--- src/rtl/mips_alu_pkg.sv ---
// Shared definitions for the MIPS ALU sharing controller.
// Holds the ALU op-code and funct encodings, the controller state encoding and
// the struct used to latch a request's ALU control fields.
package mips_alu_pkg;

  // ALU op-codes seen by the ALU control unit.
  localparam logic [1:0] ALU_OP_ADD   = 2'b00;
  localparam logic [1:0] ALU_OP_SUB   = 2'b01;
  localparam logic [1:0] ALU_OP_FUNCT = 2'b10;

  // R-type funct field values.
  localparam logic [5:0] FUNCT_SLL = 6'h00;
  localparam logic [5:0] FUNCT_SRL = 6'h02;
  localparam logic [5:0] FUNCT_SRA = 6'h03;
  localparam logic [5:0] FUNCT_ADD = 6'h20;
  localparam logic [5:0] FUNCT_SUB = 6'h22;
  localparam logic [5:0] FUNCT_AND = 6'h24;
  localparam logic [5:0] FUNCT_OR  = 6'h25;
  localparam logic [5:0] FUNCT_XOR = 6'h26;
  localparam logic [5:0] FUNCT_NOR = 6'h27;

  // Controller states.
  localparam logic [1:0] ST_IDLE = 2'd0;
  localparam logic [1:0] ST_EXEC = 2'd1;
  localparam logic [1:0] ST_RESP = 2'd2;

  // ALU control fields captured from the winning requester.
  typedef struct packed {
    logic [1:0] op_code;
    logic [5:0] funct;
    logic       is_signed;
  } alu_ctrl_t;

endpackage

--- src/rtl/alu_share_ctrl_mips_if.sv ---
// Bus bundle for alu_share_ctrl_mips.
// Carries both request channels, the shared ALU control/operand/result wires
// and both response channels.
//   slave  : modport used by the controller.
//   master : modport used by the requesters and the ALU model around it.
interface alu_share_ctrl_mips_if #(
  parameter int unsigned DATA_W = 32
);

  // Request channel 0 (execute path)
  logic              i_req0_valid;
  logic              o_req0_ready;
  logic [1:0]        i_req0_op_code;
  logic [5:0]        i_req0_funct;
  logic              i_req0_is_signed;
  logic [DATA_W-1:0] i_req0_a;
  logic [DATA_W-1:0] i_req0_b;

  // Request channel 1 (branch / address-calc path)
  logic              i_req1_valid;
  logic              o_req1_ready;
  logic [1:0]        i_req1_op_code;
  logic [5:0]        i_req1_funct;
  logic              i_req1_is_signed;
  logic [DATA_W-1:0] i_req1_a;
  logic [DATA_W-1:0] i_req1_b;

  // Shared ALU
  logic [1:0]        o_alu_op_code;
  logic [5:0]        o_alu_funct;
  logic              o_alu_is_signed;
  logic [DATA_W-1:0] o_alu_a;
  logic [DATA_W-1:0] o_alu_b;
  logic [DATA_W-1:0] i_alu_result;

  // Responses
  logic              o_rsp0_valid;
  logic              i_rsp0_ready;
  logic              o_rsp1_valid;
  logic              i_rsp1_ready;
  logic [DATA_W-1:0] o_rsp_data;
  logic              o_busy;

  modport slave (
    input  i_req0_valid, i_req0_op_code, i_req0_funct, i_req0_is_signed, i_req0_a, i_req0_b,
    output o_req0_ready,
    input  i_req1_valid, i_req1_op_code, i_req1_funct, i_req1_is_signed, i_req1_a, i_req1_b,
    output o_req1_ready,
    output o_alu_op_code, o_alu_funct, o_alu_is_signed, o_alu_a, o_alu_b,
    input  i_alu_result,
    output o_rsp0_valid, o_rsp1_valid, o_rsp_data, o_busy,
    input  i_rsp0_ready, i_rsp1_ready
  );

  modport master (
    output i_req0_valid, i_req0_op_code, i_req0_funct, i_req0_is_signed, i_req0_a, i_req0_b,
    input  o_req0_ready,
    output i_req1_valid, i_req1_op_code, i_req1_funct, i_req1_is_signed, i_req1_a, i_req1_b,
    input  o_req1_ready,
    input  o_alu_op_code, o_alu_funct, o_alu_is_signed, o_alu_a, o_alu_b,
    output i_alu_result,
    input  o_rsp0_valid, o_rsp1_valid, o_rsp_data, o_busy,
    output i_rsp0_ready, i_rsp1_ready
  );

endinterface

--- src/rtl/rr_arb2.sv ---
// Two-input round-robin picker (combinational).
//   req_i        : request vector, bit N = requester N.
//   last_grant_i : requester granted most recently (register kept by parent).
//   gnt_o        : one-hot grant, all zero when nothing requests.
//   gnt_id_o     : index of the granted requester (0 when nothing requests).
module rr_arb2 (
  input  logic [1:0] req_i,
  input  logic       last_grant_i,
  output logic [1:0] gnt_o,
  output logic       gnt_id_o
);

  always_comb begin
    gnt_o    = 2'b00;
    gnt_id_o = 1'b0;
    if (req_i == 2'b11) begin
      // Contention: the requester that did not win last time goes first.
      gnt_id_o = ~last_grant_i;
      gnt_o    = last_grant_i ? 2'b01 : 2'b10;
    end else if (req_i[0]) begin
      gnt_o    = 2'b01;
    end else if (req_i[1]) begin
      gnt_o    = 2'b10;
      gnt_id_o = 1'b1;
    end
  end

endmodule

--- src/rtl/alu_share_ctrl_mips.sv ---
// Shares one ALU (control unit + datapath) between two requesters.
// A round-robin winner's op-code/funct/signedness/operands are latched, driven
// onto the ALU for EXEC_CYCLES cycles, the result is captured and returned on
// the winner's response channel with a valid/ready handshake.
//   i_clk   : clock, rising edge.
//   i_rst   : synchronous active-high reset; drops any in-flight op.
//   bus_io  : request, ALU and response signals (slave side).
module alu_share_ctrl_mips
  import mips_alu_pkg::*;
#(
  parameter int unsigned DATA_W      = 32,
  parameter int unsigned EXEC_CYCLES = 1   // 1..15
) (
  input  logic                 i_clk,
  input  logic                 i_rst,
  alu_share_ctrl_mips_if.slave bus_io
);

  localparam logic [3:0] CntInit = 4'(EXEC_CYCLES - 1);

  logic [1:0]        state_q, state_d;
  logic              last_grant_q, last_grant_d;
  logic              grant_id_q, grant_id_d;
  logic [3:0]        cnt_q, cnt_d;
  alu_ctrl_t         ctrl_q, ctrl_d;
  logic [DATA_W-1:0] a_q, a_d;
  logic [DATA_W-1:0] b_q, b_d;
  logic [DATA_W-1:0] rsp_data_q, rsp_data_d;

  logic [1:0] arb_req;
  logic [1:0] arb_gnt;
  logic       arb_id;
  logic       idle;
  logic       accept;
  logic       rsp_ready_sel;

  assign arb_req = {bus_io.i_req1_valid, bus_io.i_req0_valid};

  rr_arb2 u_arb (
    .req_i        (arb_req),
    .last_grant_i (last_grant_q),
    .gnt_o        (arb_gnt),
    .gnt_id_o     (arb_id)
  );

  assign idle          = (state_q == ST_IDLE);
  assign accept        = idle && (arb_gnt != 2'b00) && !i_rst;
  assign rsp_ready_sel = grant_id_q ? bus_io.i_rsp1_ready : bus_io.i_rsp0_ready;

  always_comb begin
    state_d      = state_q;
    last_grant_d = last_grant_q;
    grant_id_d   = grant_id_q;
    cnt_d        = cnt_q;
    ctrl_d       = ctrl_q;
    a_d          = a_q;
    b_d          = b_q;
    rsp_data_d   = rsp_data_q;
    case (state_q)
      ST_IDLE: begin
        if (accept) begin
          if (arb_id) begin
            ctrl_d = '{op_code: bus_io.i_req1_op_code, funct: bus_io.i_req1_funct,
                       is_signed: bus_io.i_req1_is_signed};
            a_d    = bus_io.i_req1_a;
            b_d    = bus_io.i_req1_b;
          end else begin
            ctrl_d = '{op_code: bus_io.i_req0_op_code, funct: bus_io.i_req0_funct,
                       is_signed: bus_io.i_req0_is_signed};
            a_d    = bus_io.i_req0_a;
            b_d    = bus_io.i_req0_b;
          end
          grant_id_d   = arb_id;
          last_grant_d = arb_id;
          cnt_d        = CntInit;
          state_d      = ST_EXEC;
        end
      end
      ST_EXEC: begin
        if (cnt_q == 4'd0) begin
          rsp_data_d = bus_io.i_alu_result;
          state_d    = ST_RESP;
        end else begin
          cnt_d = cnt_q - 4'd1;
        end
      end
      ST_RESP: begin
        if (rsp_ready_sel) begin
          state_d = ST_IDLE;
        end
      end
      default: state_d = ST_IDLE;
    endcase
  end

  always_ff @(posedge i_clk) begin
    if (i_rst) begin
      state_q      <= ST_IDLE;
      last_grant_q <= 1'b1;  // req0 wins the first contention
      grant_id_q   <= 1'b0;
      cnt_q        <= 4'd0;
      ctrl_q       <= '0;
      a_q          <= '0;
      b_q          <= '0;
      rsp_data_q   <= '0;
    end else begin
      state_q      <= state_d;
      last_grant_q <= last_grant_d;
      grant_id_q   <= grant_id_d;
      cnt_q        <= cnt_d;
      ctrl_q       <= ctrl_d;
      a_q          <= a_d;
      b_q          <= b_d;
      rsp_data_q   <= rsp_data_d;
    end
  end

  // Handshake outputs are forced low while reset is asserted, whatever the state.
  assign bus_io.o_req0_ready    = accept && arb_gnt[0];
  assign bus_io.o_req1_ready    = accept && arb_gnt[1];
  assign bus_io.o_rsp0_valid    = !i_rst && (state_q == ST_RESP) && !grant_id_q;
  assign bus_io.o_rsp1_valid    = !i_rst && (state_q == ST_RESP) && grant_id_q;
  assign bus_io.o_busy          = !i_rst && !idle;
  assign bus_io.o_rsp_data      = rsp_data_q;
  assign bus_io.o_alu_op_code   = ctrl_q.op_code;
  assign bus_io.o_alu_funct     = ctrl_q.funct;
  assign bus_io.o_alu_is_signed = ctrl_q.is_signed;
  assign bus_io.o_alu_a         = a_q;
  assign bus_io.o_alu_b         = b_q;

endmodule

--- src/flat_wrapper.sv ---
// flat-port wrapper written by rule: the top's interface ports become plain ports
module alu_share_ctrl_mips_flat import mips_alu_pkg::*;
#(
  parameter int unsigned DATA_W      = 32,
  parameter int unsigned EXEC_CYCLES = 1           
)
  (i_clk, i_rst, bus_io_i_req0_valid, bus_io_i_req0_op_code, bus_io_i_req0_funct, bus_io_i_req0_is_signed, bus_io_i_req0_a, bus_io_i_req0_b, bus_io_o_req0_ready, bus_io_i_req1_valid, bus_io_i_req1_op_code, bus_io_i_req1_funct, bus_io_i_req1_is_signed, bus_io_i_req1_a, bus_io_i_req1_b, bus_io_o_req1_ready, bus_io_o_alu_op_code, bus_io_o_alu_funct, bus_io_o_alu_is_signed, bus_io_o_alu_a, bus_io_o_alu_b, bus_io_i_alu_result, bus_io_o_rsp0_valid, bus_io_o_rsp1_valid, bus_io_o_rsp_data, bus_io_o_busy, bus_io_i_rsp0_ready, bus_io_i_rsp1_ready);
  alu_share_ctrl_mips_if #(.DATA_W(DATA_W)) bus_io_i ();
  input  logic i_clk;
  input  logic i_rst;
  input wire logic [$bits(bus_io_i.i_req0_valid)-1:0] bus_io_i_req0_valid;
  input wire logic [$bits(bus_io_i.i_req0_op_code)-1:0] bus_io_i_req0_op_code;
  input wire logic [$bits(bus_io_i.i_req0_funct)-1:0] bus_io_i_req0_funct;
  input wire logic [$bits(bus_io_i.i_req0_is_signed)-1:0] bus_io_i_req0_is_signed;
  input wire logic [$bits(bus_io_i.i_req0_a)-1:0] bus_io_i_req0_a;
  input wire logic [$bits(bus_io_i.i_req0_b)-1:0] bus_io_i_req0_b;
  output wire logic [$bits(bus_io_i.o_req0_ready)-1:0] bus_io_o_req0_ready;
  input wire logic [$bits(bus_io_i.i_req1_valid)-1:0] bus_io_i_req1_valid;
  input wire logic [$bits(bus_io_i.i_req1_op_code)-1:0] bus_io_i_req1_op_code;
  input wire logic [$bits(bus_io_i.i_req1_funct)-1:0] bus_io_i_req1_funct;
  input wire logic [$bits(bus_io_i.i_req1_is_signed)-1:0] bus_io_i_req1_is_signed;
  input wire logic [$bits(bus_io_i.i_req1_a)-1:0] bus_io_i_req1_a;
  input wire logic [$bits(bus_io_i.i_req1_b)-1:0] bus_io_i_req1_b;
  output wire logic [$bits(bus_io_i.o_req1_ready)-1:0] bus_io_o_req1_ready;
  output wire logic [$bits(bus_io_i.o_alu_op_code)-1:0] bus_io_o_alu_op_code;
  output wire logic [$bits(bus_io_i.o_alu_funct)-1:0] bus_io_o_alu_funct;
  output wire logic [$bits(bus_io_i.o_alu_is_signed)-1:0] bus_io_o_alu_is_signed;
  output wire logic [$bits(bus_io_i.o_alu_a)-1:0] bus_io_o_alu_a;
  output wire logic [$bits(bus_io_i.o_alu_b)-1:0] bus_io_o_alu_b;
  input wire logic [$bits(bus_io_i.i_alu_result)-1:0] bus_io_i_alu_result;
  output wire logic [$bits(bus_io_i.o_rsp0_valid)-1:0] bus_io_o_rsp0_valid;
  output wire logic [$bits(bus_io_i.o_rsp1_valid)-1:0] bus_io_o_rsp1_valid;
  output wire logic [$bits(bus_io_i.o_rsp_data)-1:0] bus_io_o_rsp_data;
  output wire logic [$bits(bus_io_i.o_busy)-1:0] bus_io_o_busy;
  input wire logic [$bits(bus_io_i.i_rsp0_ready)-1:0] bus_io_i_rsp0_ready;
  input wire logic [$bits(bus_io_i.i_rsp1_ready)-1:0] bus_io_i_rsp1_ready;
  assign bus_io_i.i_req0_valid = bus_io_i_req0_valid;
  assign bus_io_i.i_req0_op_code = bus_io_i_req0_op_code;
  assign bus_io_i.i_req0_funct = bus_io_i_req0_funct;
  assign bus_io_i.i_req0_is_signed = bus_io_i_req0_is_signed;
  assign bus_io_i.i_req0_a = bus_io_i_req0_a;
  assign bus_io_i.i_req0_b = bus_io_i_req0_b;
  assign bus_io_o_req0_ready = bus_io_i.o_req0_ready;
  assign bus_io_i.i_req1_valid = bus_io_i_req1_valid;
  assign bus_io_i.i_req1_op_code = bus_io_i_req1_op_code;
  assign bus_io_i.i_req1_funct = bus_io_i_req1_funct;
  assign bus_io_i.i_req1_is_signed = bus_io_i_req1_is_signed;
  assign bus_io_i.i_req1_a = bus_io_i_req1_a;
  assign bus_io_i.i_req1_b = bus_io_i_req1_b;
  assign bus_io_o_req1_ready = bus_io_i.o_req1_ready;
  assign bus_io_o_alu_op_code = bus_io_i.o_alu_op_code;
  assign bus_io_o_alu_funct = bus_io_i.o_alu_funct;
  assign bus_io_o_alu_is_signed = bus_io_i.o_alu_is_signed;
  assign bus_io_o_alu_a = bus_io_i.o_alu_a;
  assign bus_io_o_alu_b = bus_io_i.o_alu_b;
  assign bus_io_i.i_alu_result = bus_io_i_alu_result;
  assign bus_io_o_rsp0_valid = bus_io_i.o_rsp0_valid;
  assign bus_io_o_rsp1_valid = bus_io_i.o_rsp1_valid;
  assign bus_io_o_rsp_data = bus_io_i.o_rsp_data;
  assign bus_io_o_busy = bus_io_i.o_busy;
  assign bus_io_i.i_rsp0_ready = bus_io_i_rsp0_ready;
  assign bus_io_i.i_rsp1_ready = bus_io_i_rsp1_ready;
  alu_share_ctrl_mips #(.DATA_W(DATA_W), .EXEC_CYCLES(EXEC_CYCLES)) u_core (.i_clk(i_clk), .i_rst(i_rst), .bus_io(bus_io_i));
endmodule
--- config.mk ---
export PLATFORM = asap7
export DESIGN_NAME = alu_share_ctrl_mips_flat
export DESIGN_NICKNAME = d
export VERILOG_FILES = /design/src/rtl/mips_alu_pkg.sv /design/src/rtl/alu_share_ctrl_mips_if.sv /design/src/rtl/rr_arb2.sv /design/src/rtl/alu_share_ctrl_mips.sv /design/src/flat_wrapper.sv
export SDC_FILE = /design/constraint.sdc
export NUM_CORES = 1
export LEC_CHECK = 0
export ABC_AREA = 1
export BUFFER_PORTS_ARGS = -buffer_cell BUFx2_ASAP7_75t_R
export CORE_MARGIN = 1.2
export CORE_UTILIZATION = 44
export CORNER = TC
export CTS_CLUSTER_SIZE = 30
export DETAILED_ROUTE_END_ITERATION = 10
export PLACE_DENSITY_LB_ADDON = 0.25
export SLEW_MARGIN = 10
export SYNTH_ARGS = -nofsm -noshare
export SYNTH_HDL_FRONTEND = slang
export SYNTH_SLANG_ARGS = --single-unit
--- constraint.sdc ---
# times in ps, capacitances in fF
create_clock -name i_clk -period 270 [get_ports i_clk]
set_input_delay 0 -clock i_clk [delete_from_list [all_inputs] [get_ports i_clk]]
set_output_delay 0 -clock i_clk [all_outputs]
set_load 5 [all_outputs]
==> flow_summary_export.csv, run 1 <==
group,metric,value,unit
outcome,status,"complete, but fails checks",
outcome,violations,"negative hold slack, negative setup slack",
route,routedWlPerCell,1.897,µm
route,m2_length,896,µm
clock_tree,cts_buffer_depth,2,
placement,gp_congestion,0.5465,
critical_path,cp_max_fo,40,
route,topRoutingLayerUsed,"M5",
critical_path,rr_endpoint,"u_core.bus_io.o_rsp_data[3]$_SDFFE_PP0P_",
route,wl_m4,365,µm
final_layout,antenna_cells,0,
critical_path,path_class,"flip-flop to flip-flop",
final_layout,area_growth,74.67,%
worst_hold_path,hold_class,"primary input to flip-flop",
floorplanning,core_area,192.6,µm²
clock_tree,cts_tree,"done",
placement,place_inst,1050,
sta,worst_pin_slew,147.0,ps
clock_tree,worstSkewPairLatency,82,ps
route,first_iter_violations,95,
placement,io_buffers,293,
sta,fin_crit_sh,1.044,
sta,period_minus_slack,281.9,ps
synth,ys_seq_area_frac,0.3786,
critical_path,startpoint_type,"flip-flop",
final_layout,drive_above_1_share,0.5741,
clock_tree,cts.clk_slew.worst_paths,15,ps
placement,place_hpwl,1.614,mm
global_route,grt.overflow.total,0,
global_route,grt_pass1_wl,3.757,mm
synth,yosysTopAreaCell,"DFFHQNx1",
synth,synthCells,688,
final_layout,stdcell_count,1567,
final_layout,fin_nets,1636,
route,dr_total_vias,9533,
route,routed_wl,2.972,mm
sta,rsz0062_at_grt,"true",
job,cap_viol_max_count,0,
placement,pre_cts_ws,27.04,ps
critical_path,reg2reg_from,"u_core.state_q[1]$_SDFFE_PP0P_",
final_layout,final_area,152.0,µm²
route,m3_length,1.514,mm
route,dr.pass1.iters,4,
global_route,grt_max_degree,52,
power_and_ir_drop,total_power,1987,µW
route,drcViolationCount,0,
route,drt-vias-per-instance,6.084,
global_route,grt_util_all_layers,0.1079,
floorplanning,io_pins,294,
critical_path,endpoint_kind,"flip-flop",
synth,synth_area,87.04,µm²
worst_hold_path,whs_path_depth,3,
synth,synth_fp_nets,872,
synth,synth.area.top_cells,"DFFHQNx1 38%, AOI21x1 35%, NAND2x1 8.1%",
placement,place_area,109.6,µm²
power_and_ir_drop,p_per_area,13070,nW/µm²
synth,yosysUniqueCellTypes,22,
clock_tree,h-tree-depth,4,
sta,relSlewSlack,0.5407,
clock_tree,cts_sinks,113,
synth,synth_top_area_frac,0.3786,
global_route,grt_pass1_vias,7813,
floorplanning,die_h,16.46,µm
floorplanning,num_rows,51,
clock_tree,ctsRootBufferMaster,"BUFx4",
critical_path,r2r_slack,-12,ps
sta,hold_ws,-58.21,ps
sta,slew_violations,0,
sta,hold_violations,76,
synth,avgSynthCellArea,0.1265,µm²
worst_hold_path,min_from,"bus_io_i_req0_b[24]",
sta,timing.final.ws_setup,-11.87,ps
power_and_ir_drop,p_leak,0.1290,µW
sta,skew,4.779,ps
critical_path,arrival,354,ps
route,postRouteAntennaNets,0,
sta,setup_violations,1,
critical_path,cp_data_required_time,342,ps
floorplanning,die_area,271.1,µm²
sta,max_freq,3.548,GHz
worst_hold_path,hold_path_end,"u_core.bus_io.o_alu_b[24]$_SDFFE_PP0P_",
synth,yosys_warnings,1,
floorplanning,dieWidth,16.46,µm
critical_path,reg2regPathDepth,8,
floorplanning,start_util,0.4520,
clock_tree,cts_buffers,17,
power_and_ir_drop,vdd_ir_drop_max,0.006434,V
synth,ys_ff_latch,113,
-- cells in the final DEF, fill, tap and decap left out, drive strengths merged --
cell     netlist  layout
DFFHQN       113     113
INV          122     129
AO21           1       1
NAND2         83      83
NOR3           2       2
OA21           3       3
AND2           3       3
AOI21        260     260
OA211          1       1
AND3           1       1
NAND3          4       4
OAI21         36      36
BUF           51     819
OR3            1       1
CKINVDC        0       2
NOR2           7       7
-- stage by stage --
step / util / setup TNS (ps)
after floorplan: - / 0
after global placement: 0.5692 / 0
after detailed placement: 0.5692 / 0
after CTS: 0.6876 / 0
after global routing: 0.7895 / -4.116
final: 0.7895 / -11.87
-- logic make-up (layout without fill, tap and decap cells) --
group,after synthesis,count (layout),synth area share
flip-flops,113,113,0.3786
AND/OR/NAND/NOR,101,101,0.1085
AO/OA/AOI/OAI,301,301,0.4025
buffers and inverters,173,950,0.1104
-- state kept, by name, indices dropped and copies added, names as in the netlist --
| signal | cells |
|---|---|
| u_core.bus_io.o_alu_is_signed | 1 |
| u_core.grant_id_q | 1 |
| u_core.bus_io.o_alu_b | 32 |
| u_core.bus_io.o_alu_op_code | 2 |
| u_core.bus_io.o_alu_a | 32 |
| u_core.bus_io.o_alu_funct | 6 |
| u_core.state_q | 2 |
| u_core.last_grant_q | 1 |
| u_core.bus_io.o_rsp_data | 32 |
| u_core.cnt_q | 4 |
-- metal layers --
metal,global-route usage,vias to the layer above
M6,0,0
M4,0.06974,197
M5,0.04465,0
M1,-,3740
M7,0,-
M2,0.2058,4900
M3,0.2107,696
-- worst max-delay path, stage by stage (launching register included) --
cell	delay, ps
DFFHQNx1	66
INVx1	25
NOR2x1	21
NAND2x1	24
BUFx12	37
OAI21x1	19
BUFx2	25
AOI21x1	12
BUFx2	21
-- cell type report --
cell class | instances | area, µm²
fillers | 752 | 40.55
flip-flops and latches | 113 | 32.95
inverters | 122 | 5.409
clock buffers | 23 | 5.293
multi-input cells | 402 | 44.54
well taps | 102 | 2.974
repair buffers | 796 | 59.56
clock inverters | 9 | 1.312
-- synthesized netlist by cell type --
master	count
AND2x2	3
AND3x1	1
AO21x1	1
AOI21x1	260
BUFx2	35
BUFx3	8
BUFx4f	5
BUFx5	1
BUFx6f	2
DFFHQNx1	113
INVx1	120
INVx2	2
NAND2x1	81
NAND2x2	2
NAND3x1	4
NOR2x1	6
NOR2x2	1
NOR3x1	2
OA211x2	1
OA21x2	3
OAI21x1	36
OR3x1	1
-- timing repair --
action | in CTS | in global routing
hold buffers | 219 | 263
setup endpoints to repair | 2 | 7
hold endpoints to repair | 112 | 100
pin swaps | 1 | 1
setup buffers | 2 | 1
resized for setup | 2 | 10
-- power breakdown --
| part | switching, µW | internal [µW] | total [µW] | leakage (µW) |
|---|---|---|---|---|
| Sequential | 26.2 | 592 | 618 | 0.0257 |
| Combinational | 401 | 287 | 689 | 0.0941 |
| Clock | 246 | 435 | 680 | 0.00920 |
-- how the worst max path moves through the flow --
stage / slack (ps) / start / depth (start not counted) / end
finish: -12 / u_core.state_q[1]$_SDFFE_PP0P_ / 8 / u_core.bus_io.o_rsp_data[3]$_SDFFE_PP0P_
global route: -2 / u_core.state_q[1]$_SDFFE_PP0P_ / 7 / u_core.bus_io.o_alu_a[20]$_SDFFE_PP0P_
CTS: 0.4 / u_core.state_q[1]$_SDFFE_PP0P_ / 4 / bus_io_o_req0_ready
detailed placement: 27 / u_core.state_q[1]$_SDFFE_PP0P_ / 6 / u_core.bus_io.o_rsp_data[7]$_SDFFE_PP0P_
global placement: 28 / u_core.state_q[0]$_SDFFE_PP0P_ / 6 / u_core.bus_io.o_alu_a[16]$_SDFFE_PP0P_
floorplan: 26 / u_core.cnt_q[0]$_SDFFE_PP0P_ / 7 / u_core.bus_io.o_rsp_data[10]$_SDFFE_PP0P_
(Power assumes the default switching activity.)
==> run 2, diff against run 1 <==
ABC_AREA = default   (was 1)
SLEW_MARGIN = 20   (was 10)
==> run 2 against run 1 <==
  * The run now ends clean
  * Non-clock buffer count shrank 111
  * Clock power shrank 10%
  * Critical path depth shrank 2
  * Critical path type unchanged
  * Largest cell class unchanged
==> flow_summary_export.csv, run 2 <==
group,metric,value,unit
sta,fin_crit_sh,0.9821,
critical_path,worst_path_dominant_cell_family,"simple AND/OR/NAND/NOR gates",
clock_tree,h-tree-depth,4,
route,routedWlPerCell,1.901,µm
sta,relSlewSlack,0.5784,
synth,avgSynthCellArea,0.1183,µm²
global_route,grt_util_all_layers,0.1129,
global_route,grt_util_m3,0.2128,
synth,synth.area.top_cells,"DFFHQNx1 40%, AO21x1 16%, OA211x2 15%",
final_layout,layout_common_cells,"668 x BUFx2, 149 x AO21x1, 112 x DFFHQNx1",
synth,ys_seq_area_frac,0.4038,
sta,hold_violations,0,
synth,synth_fp_nets,874,
sta,worst_pin_slew,134.9,ps
power_and_ir_drop,p_per_area,12940,nW/µm²
clock_tree,cts.clk_slew.worst_paths,13,ps
final_layout,antenna_cells,0,
route,routed_wl,2.734,mm
floorplanning,die_h,16.02,µm
synth,synthCells,690,
clock_tree,cts_setup_buffers,0,
synth,yosysUniqueCellTypes,25,
clock_tree,cts_buffers,17,
clock_tree,cts_tree,"done",
floorplanning,dieWidth,16.02,µm
final_layout,fin_nets,1511,
final_layout,layout_commonest_cell,"BUFx2",
critical_path,arrival,339,ps
global_route,grt_pass1_wl,3.813,mm
placement,gp_congestion,0.5545,
job,cap_viol_max_count,0,
placement,place_hpwl,1.610,mm
sta,setup_violations,0,
global_route,grt.overflow.total,0,
critical_path,cp_data_required_time,344,ps
final_layout,post-route-util,0.7549,
global_route,m2_usage,0.2398,
critical_path,endpoint_kind,"flip-flop",
synth,synth-async-reset-ratio,0,
final_layout,fillers,875,
synth,synth_top_area_frac,0.4038,
synth,synth_most_common_cell,"AO21x1",
critical_path,slowest_stage,"DFFHQNx1",
synth,synth_ff_type,"DFFHQNx1",
global_route,grt_max_degree,66,
sta,skew,4.246,ps
route,drt-vias-per-instance,6.475,
floorplanning,num_rows,49,
clock_tree,cts_buffer_depth,2,
global_route,grt_pass1_vias,7856,
route,dr_total_vias,9311,
route,drcViolationCount,0,
route,first_iter_violations,198,
synth,synth_common_cells,"149 x AO21x1, 113 x DFFHQNx1, 112 x INVx1",
route,dr.pass1.iters,4,
power_and_ir_drop,vdd_ir_drop_max,0.004401,V
clock_tree,cts_sinks,113,
floorplanning,die_area,256.6,µm²
global_route,grtUsagem4,0.04775,
synth,yosysTopAreaCell,"DFFHQNx1",
critical_path,startpoint_type,"flip-flop",
placement,place_area,102.6,µm²
floorplanning,start_util,0.4551,
critical_path,path_class,"flip-flop to flip-flop",
floorplanning,io_pins,294,
power_and_ir_drop,total_power,1752,µW
sta,period_minus_slack,265.2,ps
critical_path,crit_buf_inv,2,
global_route,gr-max-usage-layer,"M2",
placement,io_buffers,293,
power_and_ir_drop,p_leak,0.1308,µW
outcome,status,"complete, no violations",
final_layout,stdcell_count,1438,
critical_path,path_cells,"AND4x1 -> NAND3x1 -> BUFx3 -> OR2x2 -> BUFx2 -> OA211x2",
synth,yosys_warnings,1,
floorplanning,core_area,179.3,µm²
synth,synth_area,81.60,µm²
clock_tree,ctsRootBufferMaster,"BUFx4",
final_layout,area_growth,65.89,%
critical_path,max_stage_delay,63,ps
sta,slew_violations,0,
worst_hold_path,hold_class,"primary input to flip-flop",
route,postRouteAntennaNets,0,
sta,max_freq,3.771,GHz
critical_path,cp_max_fo,32,
final_layout,drive_above_1_share,0.6448,
placement,place_inst,1034,
clock_tree,worstSkewPairLatency,81,ps
synth,ys_ff_latch,113,
final_layout,final_area,135.4,µm²
==> run 2: changes by cell type after synthesis, moves of 3 or more <==
| cell | previous run | this run |
|---|---|---|
| INVx1 | 120 | 112 |
| NAND3x1 | 4 | 1 |
| AO21x1 | 1 | 149 |
| OR4x1 | 0 | 4 |
| OAI21x1 | 36 | 2 |
| NAND2x1 | 81 | 4 |
| AOI21x1 | 260 | 2 |
| AND3x1 | 1 | 76 |
| BUFx2 | 35 | 53 |
| OR3x1 | 1 | 4 |
| OA211x2 | 1 | 106 |
| OR2x2 | 0 | 32 |
==> run 2: kinds of logic (layout without fill, tap and decap cells) <==
| logic type | Yosys count | in the layout | share of synthesized area |
|---|---|---|---|
| and+or+nand+nor | 134 | 134 | 0.1463 |
| buffers and inverters | 181 | 831 | 0.1277 |
| DFF | 113 | 113 | 0.4038 |
| AOI/OAI and AO/OA | 262 | 262 | 0.3221 |
==> run 2: final timing paths <==
path	slack (ps)	end	cells past startpoint	startpoint
worst min-delay path	0.5	u_core.grant_id_q$_SDFFE_PP0P_	5	bus_io_i_req1_valid
worst min register to register	66	u_core.cnt_q[3]$_SDFFE_PP0P_	2	u_core.cnt_q[3]$_SDFFE_PP0P_
worst max-delay path	5	u_core.bus_io.o_rsp_data[8]$_SDFFE_PP0P_	6	u_core.cnt_q[2]$_SDFFE_PP0P_
worst max register to register	5	u_core.bus_io.o_rsp_data[8]$_SDFFE_PP0P_	6	u_core.cnt_q[2]$_SDFFE_PP0P_
==> run 2: per-stage QoR <==
step                setup slack [ps]  TNS (ps)  hold WS, ps
floorplan                      24.60         0        13.38
global placement               24.40         0        31.29
detailed placement             21.13         0        30.40
CTS                          0.06931         0       -42.72
global route                 -0.4891   -0.4891     0.008819
finish                         4.840         0       0.4520
==> run 2: routing by layer <==
layer / part of all wire / wire length (µm) / up-vias
M1: - / - / 3644
M2: 0.33 / 894 / 4687
M3: 0.48 / 1323 / 782
M4: 0.12 / 331 / 196
M5: 0.067 / 184 / 2
M6: 0 / 0 / 0
M7: 0 / 0 / -
==> run 2: area by class of cell <==
cell class / instances / area (µm²) / area share
clock buffer: 27 / 5.161 / 0.03813
tap: 98 / 2.858 / 0.02111
sequential: 113 / 32.97 / 0.2435
inverter: 114 / 5.045 / 0.03726
multi-input combinational: 396 / 38.23 / 0.2824
timing repair buffer: 685 / 50.72 / 0.3747
clock inverter: 5 / 0.3937 / 0.002908
==> run 2: tightest hold or removal path, stage by stage <==
cell	delay, ps
BUFx2	21
OAI21x1	12
BUFx6f	22
NOR2x1	17
AO21x1	21
==> run 2: power by group <==
part	switching, µW	internal, µW
Combinational	274	276
Sequential	15.6	576
Clock	213	397
==> run 2: repair_timing <==
action | in CTS | in global routing
endpoints found under the hold margin | 113 | 56
hold buffers | 216 | 156
pin swaps | 0 | 10
setup endpoints to repair | 1 | 35
resized for setup | 1 | 8
cloned | 0 | 0
==> run 3, diff against run 2 <==
BUFFER_PORTS_ARGS = default   (was -buffer_cell BUFx2_ASAP7_75t_R)
DONT_BUFFER_PORTS = 1   (was default)
==> run 3 against run 2 <==
  * The run now ends with negative hold slack, negative setup slack unresolved
  * Clock power grew 10%
  * Sequential share of layout area up 5.0 points
  * Register-to-register slack worse by 7 ps
  * Design area down 17%
  * Critical endpoint is now u_core.bus_io.o_alu_b[7]$_SDFFE_PP0P_
  * Combinational power shrank 21%
  * Largest cell class is now multi-input combinational cells
  * Non-clock buffer count decreased by 325
  * Maximum frequency down 2.6%
  * Sequential power is essentially flat
==> flow_summary_export.csv, run 3 (synthesis results as in run 2) <==
group,metric,value,unit
power_and_ir_drop,p_leak,0.1061,µW
floorplanning,die_h,16.02,µm
route,drt-vias-per-instance,6.991,
clock_tree,cts_tree,"done",
placement,place_hpwl,1.543,mm
power_and_ir_drop,total_power,1698,µW
final_layout,antenna_cells,0,
route,postRouteAntennaNets,0,
global_route,grt_pass1_vias,6550,
clock_tree,ctsRootBufferMaster,"BUFx4",
clock_tree,worstSkewPairLatency,82,ps
route,routed_wl,2.464,mm
final_layout,layout_common_cells,"343 x BUFx2, 149 x AO21x1, 112 x DFFHQNx1",
global_route,grt.overflow.total,0,
final_layout,post-route-util,0.6261,
final_layout,area_growth,37.59,%
final_layout,layout_commonest_cell,"BUFx2",
critical_path,cp_data_required_time,346,ps
critical_path,path_cells,"BUFx5 -> OA211x2 -> AO21x1 -> BUFx2 -> AO21x1 -> BUFx2",
sta,skew,4.948,ps
clock_tree,cts_buffers,17,
sta,relSlewSlack,0.6179,
sta,rsz0062_at_grt,"true",
placement,gp_congestion,0.5421,
final_layout,fin_nets,1186,
critical_path,cp_max_fo,54,
sta,worst_pin_slew,122.3,ps
route,routedWlPerCell,2.214,µm
sta,hold_ws,-28.03,ps
critical_path,endpoint_kind,"flip-flop",
sta,timing.final.ws_setup,-2.120,ps
sta,setup_violations,7,
critical_path,max_stage_delay,64,ps
clock_tree,cts_setup_buffers,0,
final_layout,drive_above_1_share,0.5320,
job,cap_viol_max_count,0,
critical_path,slowest_stage,"DFFHQNx2",
floorplanning,io_pins,294,
route,drcViolationCount,0,
critical_path,path_class,"flip-flop to flip-flop",
clock_tree,h-tree-depth,4,
floorplanning,dieWidth,16.02,µm
final_layout,fillers,830,
floorplanning,start_util,0.4551,
global_route,grt_util_all_layers,0.1018,
sta,hold_violations,50,
power_and_ir_drop,vdd_ir_drop_max,0.004965,V
floorplanning,core_area,179.3,µm²
critical_path,startpoint_type,"flip-flop",
route,first_iter_violations,160,
global_route,grt_max_degree,78,
global_route,grt_pass1_wl,3.409,mm
floorplanning,die_area,256.6,µm²
placement,io_buffers,0,
worst_hold_path,hold_class,"primary input to flip-flop",
sta,period_minus_slack,272.1,ps
critical_path,arrival,348,ps
placement,place_area,81.02,µm²
clock_tree,cts_sinks,113,
clock_tree,cts.clk_slew.worst_paths,15,ps
outcome,status,"complete, but fails checks",
sta,slew_violations,0,
route,dr_total_vias,7781,
final_layout,final_area,112.3,µm²
power_and_ir_drop,p_per_area,15120,nW/µm²
placement,pre_cts_ws,24.95,ps
clock_tree,cts_buffer_depth,2,
outcome,violations,"negative hold slack, negative setup slack",
sta,fin_crit_sh,1.008,
sta,max_freq,3.675,GHz
route,dr.pass1.iters,6,
floorplanning,num_rows,49,
## run 3: worst paths after layout
check	from	to	slack (ps)	cells past startpoint
worst max-delay path	u_core.last_grant_q$_SDFFE_PP1P_	u_core.bus_io.o_alu_b[7]$_SDFFE_PP0P_	-2	6
worst min-delay path	bus_io_i_alu_result[7]	u_core.bus_io.o_rsp_data[7]$_SDFFE_PP0P_	-28	3
worst max register to register	u_core.last_grant_q$_SDFFE_PP1P_	u_core.bus_io.o_alu_b[7]$_SDFFE_PP0P_	-2	6
worst min register to register	u_core.cnt_q[3]$_SDFFE_PP0P_	u_core.cnt_q[2]$_SDFFE_PP0P_	87	3
## run 3: power breakdown
part | switching [µW] | internal (µW)
Sequential | 15.2 | 575
Combinational | 243 | 193
Clock | 224 | 447
## run 3: what timing repair did
action | 4_1_cts | 5_1_grt
hold buffers | 156 | 186
endpoints found under the hold margin | 113 | 108
resized for setup | 1 | 4
setup endpoints to repair | 1 | 23
## run 3: metal layers
metal / wire (µm) / track usage / up-vias
M7: 0 / 0 / -
M6: 0 / 0 / 0
M5: 195 / 0.04901 / 0
M4: 361 / 0.06356 / 175
M3: 1140 / 0.1946 / 667
M2: 767 / 0.1938 / 3945
M1: - / - / 2994
## run 3: through the flow
stage	setup TNS, ps	cells
floorplan	0	690
global placement	0	739
detailed placement	0	739
CTS	0	927
global route	-0.3824	1113
finish	-8.945	1113
## run 3: cell type report
cell class | count | area, µm² | area share
Multi-Input combinational cell | 396 | 38.29 | 0.3410
Clock buffer | 25 | 5.570 | 0.04960
Sequential cell | 113 | 32.97 | 0.2936
Tap cell | 98 | 2.858 | 0.02545
Inverter | 114 | 5.045 | 0.04493
Clock inverter | 7 | 0.6124 | 0.005454
Timing Repair Buffer | 360 | 26.94 | 0.2400
## run 3: worst max-delay path, delay by kind of cell, from the launching register on
family	cells	cell delay (ps)
AOI/OAI and AO/OA	3	93
buffers and inverters	3	82
DFF	1	64
